===== src/rtl/layer_compositor_pkg.sv =====
// Shared constants and helpers for the layer compositor pipeline.
package layer_compositor_pkg;

  // Per-bit reset values of the frame-shadowed configuration.
  localparam logic SHADOW_EN_RST    = 1'b1;
  localparam logic SHADOW_BLEND_RST = 1'b0;
  localparam logic SHADOW_KEY_RST   = 1'b0;

  // Input register stage plus one stage per plane.
  function automatic int unsigned lat(input int unsigned planes);
    return planes + 1;
  endfunction

  // 50% mix of one channel; the 9-bit sum keeps the carry before the shift.
  function automatic logic [7:0] blend_byte(input logic [7:0] a, input logic [7:0] b);
    logic [8:0] sum;
    sum = {1'b0, a} + {1'b0, b};
    return sum[8:1];
  endfunction

endpackage


===== src/rtl/layer_compositor_stage.sv =====
// One plane of the compositor: fold plane K into the running accumulator and register.
module layer_compositor_stage
  import layer_compositor_pkg::*;
#(
  parameter int PLANES = 4,
  parameter int WIDTH  = 32,
  parameter int CW     = 32,
  parameter int IW     = 2,
  parameter int K      = 0
) (
  input  logic                     clk,
  input  logic                     reset,
  input  logic                     valid_in,
  input  logic [PLANES*WIDTH-1:0]  color_in,
  input  logic [PLANES-1:0]        plane_opq_in,
  input  logic [PLANES-1:0]        plane_blend_in,
  input  logic [WIDTH-1:0]         acc_in,
  input  logic                     accv_in,
  input  logic [IW-1:0]            idx_in,
  input  logic [CW-1:0]            count_h_in,
  input  logic [CW-1:0]            count_v_in,
  output logic                     valid_out,
  output logic [PLANES*WIDTH-1:0]  color_out,
  output logic [PLANES-1:0]        plane_opq_out,
  output logic [PLANES-1:0]        plane_blend_out,
  output logic [WIDTH-1:0]         acc_out,
  output logic                     accv_out,
  output logic [IW-1:0]            idx_out,
  output logic [CW-1:0]            count_h_out,
  output logic [CW-1:0]            count_v_out
);

  localparam int NB = WIDTH / 8;

  logic [WIDTH-1:0] color_k;
  logic [WIDTH-1:0] mixed;
  logic [WIDTH-1:0] acc_nxt;
  logic             accv_nxt;
  logic [IW-1:0]    idx_nxt;

  assign color_k = color_in[K*WIDTH +: WIDTH];

  for (genvar b = 0; b < NB; b++) begin : g_byte
    assign mixed[b*8 +: 8] = blend_byte(color_k[b*8 +: 8], acc_in[b*8 +: 8]);
  end

  always_comb begin
    acc_nxt  = acc_in;
    accv_nxt = accv_in;
    idx_nxt  = idx_in;
    if (plane_opq_in[K]) begin
      acc_nxt  = (plane_blend_in[K] && accv_in) ? mixed : color_k;
      accv_nxt = 1'b1;
      idx_nxt  = IW'(K);
    end
  end

  // Bubbles are forced to zero so idle data stays deterministic.
  always_ff @(posedge clk or posedge reset) begin
    if (reset) begin
      valid_out       <= 1'b0;
      color_out       <= '0;
      plane_opq_out   <= '0;
      plane_blend_out <= '0;
      acc_out         <= '0;
      accv_out        <= 1'b0;
      idx_out         <= '0;
      count_h_out     <= '0;
      count_v_out     <= '0;
    end else if (valid_in) begin
      valid_out       <= 1'b1;
      color_out       <= color_in;
      plane_opq_out   <= plane_opq_in;
      plane_blend_out <= plane_blend_in;
      acc_out         <= acc_nxt;
      accv_out        <= accv_nxt;
      idx_out         <= idx_nxt;
      count_h_out     <= count_h_in;
      count_v_out     <= count_v_in;
    end else begin
      valid_out       <= 1'b0;
      color_out       <= '0;
      plane_opq_out   <= '0;
      plane_blend_out <= '0;
      acc_out         <= '0;
      accv_out        <= 1'b0;
      idx_out         <= '0;
      count_h_out     <= '0;
      count_v_out     <= '0;
    end
  end

endmodule


===== src/rtl/layer_compositor_pipe.sv =====
// Pipelined multi-plane compositor with key colour, per-plane enable/blend and frame-shadowed config.
module layer_compositor_pipe
  import layer_compositor_pkg::*;
#(
  parameter int PLANES = 4,
  parameter int WIDTH  = 32,
  parameter int CW     = 32,
  parameter int IW     = (PLANES > 1) ? $clog2(PLANES) : 1
) (
  input  logic                    clk,
  input  logic                    reset,
  input  logic                    valid_in,
  input  logic [PLANES*WIDTH-1:0] color_in,
  input  logic [CW-1:0]           count_h_in,
  input  logic [CW-1:0]           count_v_in,
  input  logic [PLANES-1:0]       cfg_enable,
  input  logic [PLANES-1:0]       cfg_blend,
  input  logic [WIDTH-1:0]        cfg_key,
  output logic                    valid_out,
  output logic [WIDTH-1:0]        color_out,
  output logic [IW-1:0]           plane_out,
  output logic                    opaque_out,
  output logic [CW-1:0]           count_h_out,
  output logic [CW-1:0]           count_v_out
);

  localparam int unsigned LAT  = lat(PLANES);
  localparam int          NSTG = int'(LAT) - 1;

  logic [PLANES-1:0] sh_en, sh_blend;
  logic [WIDTH-1:0]  sh_key;
  logic              frame_start;
  logic [PLANES-1:0] eff_en, eff_blend, opq_now;
  logic [WIDTH-1:0]  eff_key;

  // The frame-start pixel already sees the incoming config, so bypass the shadow.
  assign frame_start = valid_in && (count_h_in == '0) && (count_v_in == '0);
  assign eff_en      = frame_start ? cfg_enable : sh_en;
  assign eff_blend   = frame_start ? cfg_blend  : sh_blend;
  assign eff_key     = frame_start ? cfg_key    : sh_key;

  for (genvar k = 0; k < PLANES; k++) begin : g_opq
    assign opq_now[k] = eff_en[k] && (color_in[k*WIDTH +: WIDTH] != eff_key);
  end

  always_ff @(posedge clk or posedge reset) begin
    if (reset) begin
      sh_en    <= {PLANES{SHADOW_EN_RST}};
      sh_blend <= {PLANES{SHADOW_BLEND_RST}};
      sh_key   <= {WIDTH{SHADOW_KEY_RST}};
    end else if (frame_start) begin
      sh_en    <= cfg_enable;
      sh_blend <= cfg_blend;
      sh_key   <= cfg_key;
    end
  end

  // Opacity and blend flags travel with each pixel so a mid-pipe config
  // change cannot affect pixels accepted earlier.
  logic                    in_valid;
  logic [PLANES*WIDTH-1:0] in_color;
  logic [PLANES-1:0]       in_opq, in_blend;
  logic [CW-1:0]           in_h, in_v;

  always_ff @(posedge clk or posedge reset) begin
    if (reset) begin
      in_valid <= 1'b0;
      in_color <= '0;
      in_opq   <= '0;
      in_blend <= '0;
      in_h     <= '0;
      in_v     <= '0;
    end else if (valid_in) begin
      in_valid <= 1'b1;
      in_color <= color_in;
      in_opq   <= opq_now;
      in_blend <= eff_blend;
      in_h     <= count_h_in;
      in_v     <= count_v_in;
    end else begin
      in_valid <= 1'b0;
      in_color <= '0;
      in_opq   <= '0;
      in_blend <= '0;
      in_h     <= '0;
      in_v     <= '0;
    end
  end

  logic                    valid_s [NSTG+1];
  logic [PLANES*WIDTH-1:0] color_s [NSTG+1];
  logic [PLANES-1:0]       opq_s   [NSTG+1];
  logic [PLANES-1:0]       blend_s [NSTG+1];
  logic [WIDTH-1:0]        acc_s   [NSTG+1];
  logic                    accv_s  [NSTG+1];
  logic [IW-1:0]           idx_s   [NSTG+1];
  logic [CW-1:0]           h_s     [NSTG+1];
  logic [CW-1:0]           v_s     [NSTG+1];

  assign valid_s[0] = in_valid;
  assign color_s[0] = in_color;
  assign opq_s[0]   = in_opq;
  assign blend_s[0] = in_blend;
  assign acc_s[0]   = '0;
  assign accv_s[0]  = 1'b0;
  assign idx_s[0]   = '0;
  assign h_s[0]     = in_h;
  assign v_s[0]     = in_v;

  for (genvar k = 0; k < NSTG; k++) begin : g_stage
    layer_compositor_stage #(
      .PLANES(PLANES),
      .WIDTH (WIDTH),
      .CW    (CW),
      .IW    (IW),
      .K     (k)
    ) u_stage (
      .clk            (clk),
      .reset          (reset),
      .valid_in       (valid_s[k]),
      .color_in       (color_s[k]),
      .plane_opq_in   (opq_s[k]),
      .plane_blend_in (blend_s[k]),
      .acc_in         (acc_s[k]),
      .accv_in        (accv_s[k]),
      .idx_in         (idx_s[k]),
      .count_h_in     (h_s[k]),
      .count_v_in     (v_s[k]),
      .valid_out      (valid_s[k+1]),
      .color_out      (color_s[k+1]),
      .plane_opq_out  (opq_s[k+1]),
      .plane_blend_out(blend_s[k+1]),
      .acc_out        (acc_s[k+1]),
      .accv_out       (accv_s[k+1]),
      .idx_out        (idx_s[k+1]),
      .count_h_out    (h_s[k+1]),
      .count_v_out    (v_s[k+1])
    );
  end

  assign valid_out   = valid_s[NSTG];
  assign color_out   = acc_s[NSTG];
  assign plane_out   = idx_s[NSTG];
  assign opaque_out  = accv_s[NSTG];
  assign count_h_out = h_s[NSTG];
  assign count_v_out = v_s[NSTG];

endmodule

===== config.mk =====
export PLATFORM = ihp-sg13g2
export DESIGN_NAME = layer_compositor_pipe
export DESIGN_NICKNAME = d
export VERILOG_FILES = /design/src/rtl/layer_compositor_pkg.sv /design/src/rtl/layer_compositor_stage.sv /design/src/rtl/layer_compositor_pipe.sv
export SDC_FILE = /design/constraint.sdc
export NUM_CORES = 2
export LEC_CHECK = 0
export BUFFER_PORTS_ARGS = -buffer_cell sg13g2_buf_2
export CORE_MARGIN = 20
export CORE_UTILIZATION = 25
export CTS_BUF_LIST = sg13g2_buf_8
export DETAILED_ROUTE_END_ITERATION = 10
export REMOVE_ABC_BUFFERS = 1
export SETUP_SLACK_MARGIN = 0.4
export SLEW_MARGIN = 20
export SYNTH_ARGS = -nofsm -noshare
export SYNTH_HDL_FRONTEND = slang
export SYNTH_SLANG_ARGS = --single-unit

===== constraint.sdc =====
create_clock -name clk -period 17.7 [get_ports clk]
set_input_delay 1.77 -clock clk [delete_from_list [all_inputs] [get_ports clk]]
set_output_delay 1.77 -clock clk [all_outputs]
set_load 0.005 [all_outputs]

==> impl_metrics.ini <==
[clock_tree]
cts_setup_buffers = 0
postCtsHoldBufs = 0
tritoncts = built
path_clk_slew_ns = 0.04
numCtsBuffers = 124
clk_latency_ns = 0.42
cts-resized-gates = 0
clock_sinks = 840
cts_root_buf = buf_8
cts-htree-levels = 4
cts_buffer_depth = 3

[critical_path]
setup.worst_path.class = input pin to flip-flop
r2r-start = g_stage[0].u_stage.acc_out[1]
crit_path_end_kind = flip-flop
startpoint_type = input pin
cp.arrival_ns = 4.50
rrSetupSlack_ns = 15.77
cp-startpoint = count_v_in[8]
cp_data_required_time_ns = 17.96
cp_max_fo = 8

[detailed_routing]
first_pass_iters = 5
wirelength_um = 162000
vias = 27100
drt_iter0_markers = 2035
drc = 0
vias_per_cell = 6.60
detail_route.wl_per_cell_um = 39.5
postRouteAntennaNets = 0

[cells_and_area]
finalNonFillerCells = 4113
fin_nets = 4337
area_delta_synth_final_pct = 8.11
diodes = 0
final_layout_size_suffix_gt1_share_pct = 11.7

[status]
outcome = finished, violations left
violations = fanout limit

[placement]
place_hpwl_um = 135000
port_buffers = 333
placed_cells = 3976
gp_congestion = 0.566

[timing]
drv_fanout = 1
period_share_pct = 23.9
min_period_ns = 4.23
worstMarginPinSlew_ns = 0.764
final.setup_skew_ns = 0.0252
max_freq_ghz = 0.236
slew_viol_final = 0
rsz0062_at_grt = false
relSlewSlack_pct = 69.5
hold_viol_final = 0
setup_viol = 0
tns_ns = 0

[synth]
synth.yosys.seq_area_share_pct = 60.4
synth_seq_cells = 840
synthMuxAreaShare_pct = 0.959
synth.area.top_cells = dfrbpq_1, and2_1, buf_1
syn_inst = 3715
ys_types = 34
synth_compound_area_share_pct = 8.83
synth.cell_area_um2 = 68100
avgSynthCellArea_um2 = 18.3
synthSimpleGateAreaFrac_pct = 19.3
yosysTopAreaCellShare_pct = 60.4
synth_comb_area_leader = simple AND/OR/NAND/NOR gates
yosysWarnings = 1
yosys.area.top_type = dfrbpq_1
synth_xor_area_share_pct = 4.75

[floorplanning]
rows = 137
die_w_um = 562
die_y_um = 562
die_area_um2 = 316000
coreArea_um2 = 270000
nWellTaps = 0
start_util_pct = 25.2
ios = 335

[global_routing]
grt-ovfl-total = 0
grt_max_degree = 17
grt_pass1_wl_um = 228000
grt_pass1_vias = 27200
grt_usage_pct = 6.45
grt_antenna_before_repair = 11

[hold_path]
hold_path.class = flip-flop to flip-flop
hp-start = g_stage[0].u_stage.count_v_out[22]

[pwr]
vdd_ir_drop_max_v = 0.000869
leakage_nw = 12600
pwr_density_cell_nw_per_um2 = 52.1

[run]
cap_viol_max_count = 0
==> routing by layer <==
metal | global-route usage, % | routed length, µm
Metal2 | 14.7 | 76200
Metal5 | 0.183 | 2310
Metal4 | 0.323 | 8440
Metal3 | 11.0 | 75400
==> report_power, final <==
part / internal (mW) / switching (mW)
sequential: 2.63 / 0.0214
combinational: 0.0663 / 0.112
clock: 0.544 / 0.453
total: 3.24 / 0.587
==> kinds of logic after synthesis <==
| group | count (synthesis) |
|---|---|
| AND/OR/NAND/NOR | 1462 |
| buffers and inverters | 556 |
| XOR/XNOR | 223 |
| AO/OA/AOI/OAI | 598 |
| multiplexers | 36 |
| flip-flops | 840 |
==> final cells by class <==
cell class	instances	area, µm²
Inverter	139	757
Multi-Input combinational cell	2319	23100
Sequential cell	840	41200
Timing Repair Buffer	678	5520
Clock buffer	131	3090
Clock inverter	6	39.9
Fill cell	18000	197000
==> synth_stat cells (all sizes together) <==
| master | instances |
|---|---|
| dfrbpq | 840 |
| and2 | 675 |
| buf | 417 |
| o21ai | 256 |
| nor2 | 206 |
| a21oi | 176 |
| nand2 | 151 |
| inv | 139 |
| xnor2 | 135 |
| nand3 | 89 |
| xor2 | 88 |
| nor2b | 79 |
| a22oi | 62 |
| a221oi | 55 |
| nor4 | 54 |
| a21o | 49 |
| nand4 | 45 |
| nand2b | 41 |
| nor3 | 39 |
| mux2 | 36 |
| and3 | 27 |
| or2 | 22 |
| and4 | 14 |
| nand3b | 8 |
| or4 | 7 |
| or3 | 5 |
==> layout by cell type, fill, tap and decap left out <==
cell | synthesis | final
a21o_1 | 49 | 49
a21oi_1 | 176 | 176
a221oi_1 | 55 | 55
a22oi_1 | 62 | 62
and2_1 | 675 | 675
and3_1 | 26 | 26
and3_2 | 1 | 1
and4_1 | 14 | 14
buf_1 | 396 | 345
buf_2 | 12 | 333
buf_8 | 2 | 131
dfrbpq_1 | 840 | 840
inv_1 | 139 | 143
inv_2 | 0 | 1
inv_4 | 0 | 1
mux2_1 | 36 | 36
nand2_1 | 150 | 150
nand2_2 | 1 | 1
nand2b_1 | 41 | 41
nand3_1 | 89 | 89
nand3b_1 | 8 | 8
nand4_1 | 45 | 45
nor2_1 | 205 | 205
nor2_2 | 1 | 1
nor2b_1 | 79 | 79
nor3_1 | 36 | 36
nor3_2 | 3 | 3
nor4_1 | 46 | 46
nor4_2 | 8 | 8
o21ai_1 | 256 | 256
or2_1 | 22 | 22
or3_1 | 5 | 5
or4_1 | 7 | 7
xnor2_1 | 135 | 135
xor2_1 | 88 | 88
==> worst max-delay path, stage by stage <==
cell,delay (ns)
buf_2,0.07
nor4_2,0.20
nand4_1,0.58
nor4_2,0.52
nand2_1,0.46
buf_1,0.29
a221oi_1,0.22
and4_1,0.23
a21oi_1,0.15
==> worst paths after layout <==
check,endpoint,cells after the start
setup / recovery,in_opq[0],9
hold / removal,g_stage[1].u_stage.count_v_out[22],1
max in group asynchronous,g_stage[0].u_stage.acc_out[26],12
hold reg to reg,g_stage[1].u_stage.count_v_out[22],1
setup reg to reg,g_stage[1].u_stage.acc_out[6],8
min in group asynchronous,g_stage[3].u_stage.valid_out,2
==> through the flow <==
stage	cell area, µm²	hold WS (ns)	setup slack, ns	power (mW)	util (%)
global placement	70500	0.246	13.11	2.85	26.1
floorplan	65000	0.244	1.65	2.88	-
CTS	73600	0.245	13.54	3.84	27.3
global route	73600	0.256	13.37	3.92	27.3
finish	73600	0.254	13.47	3.84	27.3
detailed placement	70500	0.247	13.11	2.85	26.1
==> flip-flops by register name (all words and copies together) (netlist names) <==
register,cells
in_blend,3
g_stage.u_stage.count_v_out,128
sh_en,4
in_v,32
in_h,32
g_stage.u_stage.acc_out,128
g_stage.u_stage.plane_opq_out,7
g_stage.u_stage.count_h_out,128
g_stage.u_stage.accv_out,4
sh_key,32
in_color,128
sh_blend,3
in_opq,4
g_stage.u_stage.valid_out,4
g_stage.u_stage.plane_blend_out,6
g_stage.u_stage.idx_out,4
g_stage.u_stage.color_out,192
in_valid,1
No activity file was read; power rests on OpenSTA's default activity.
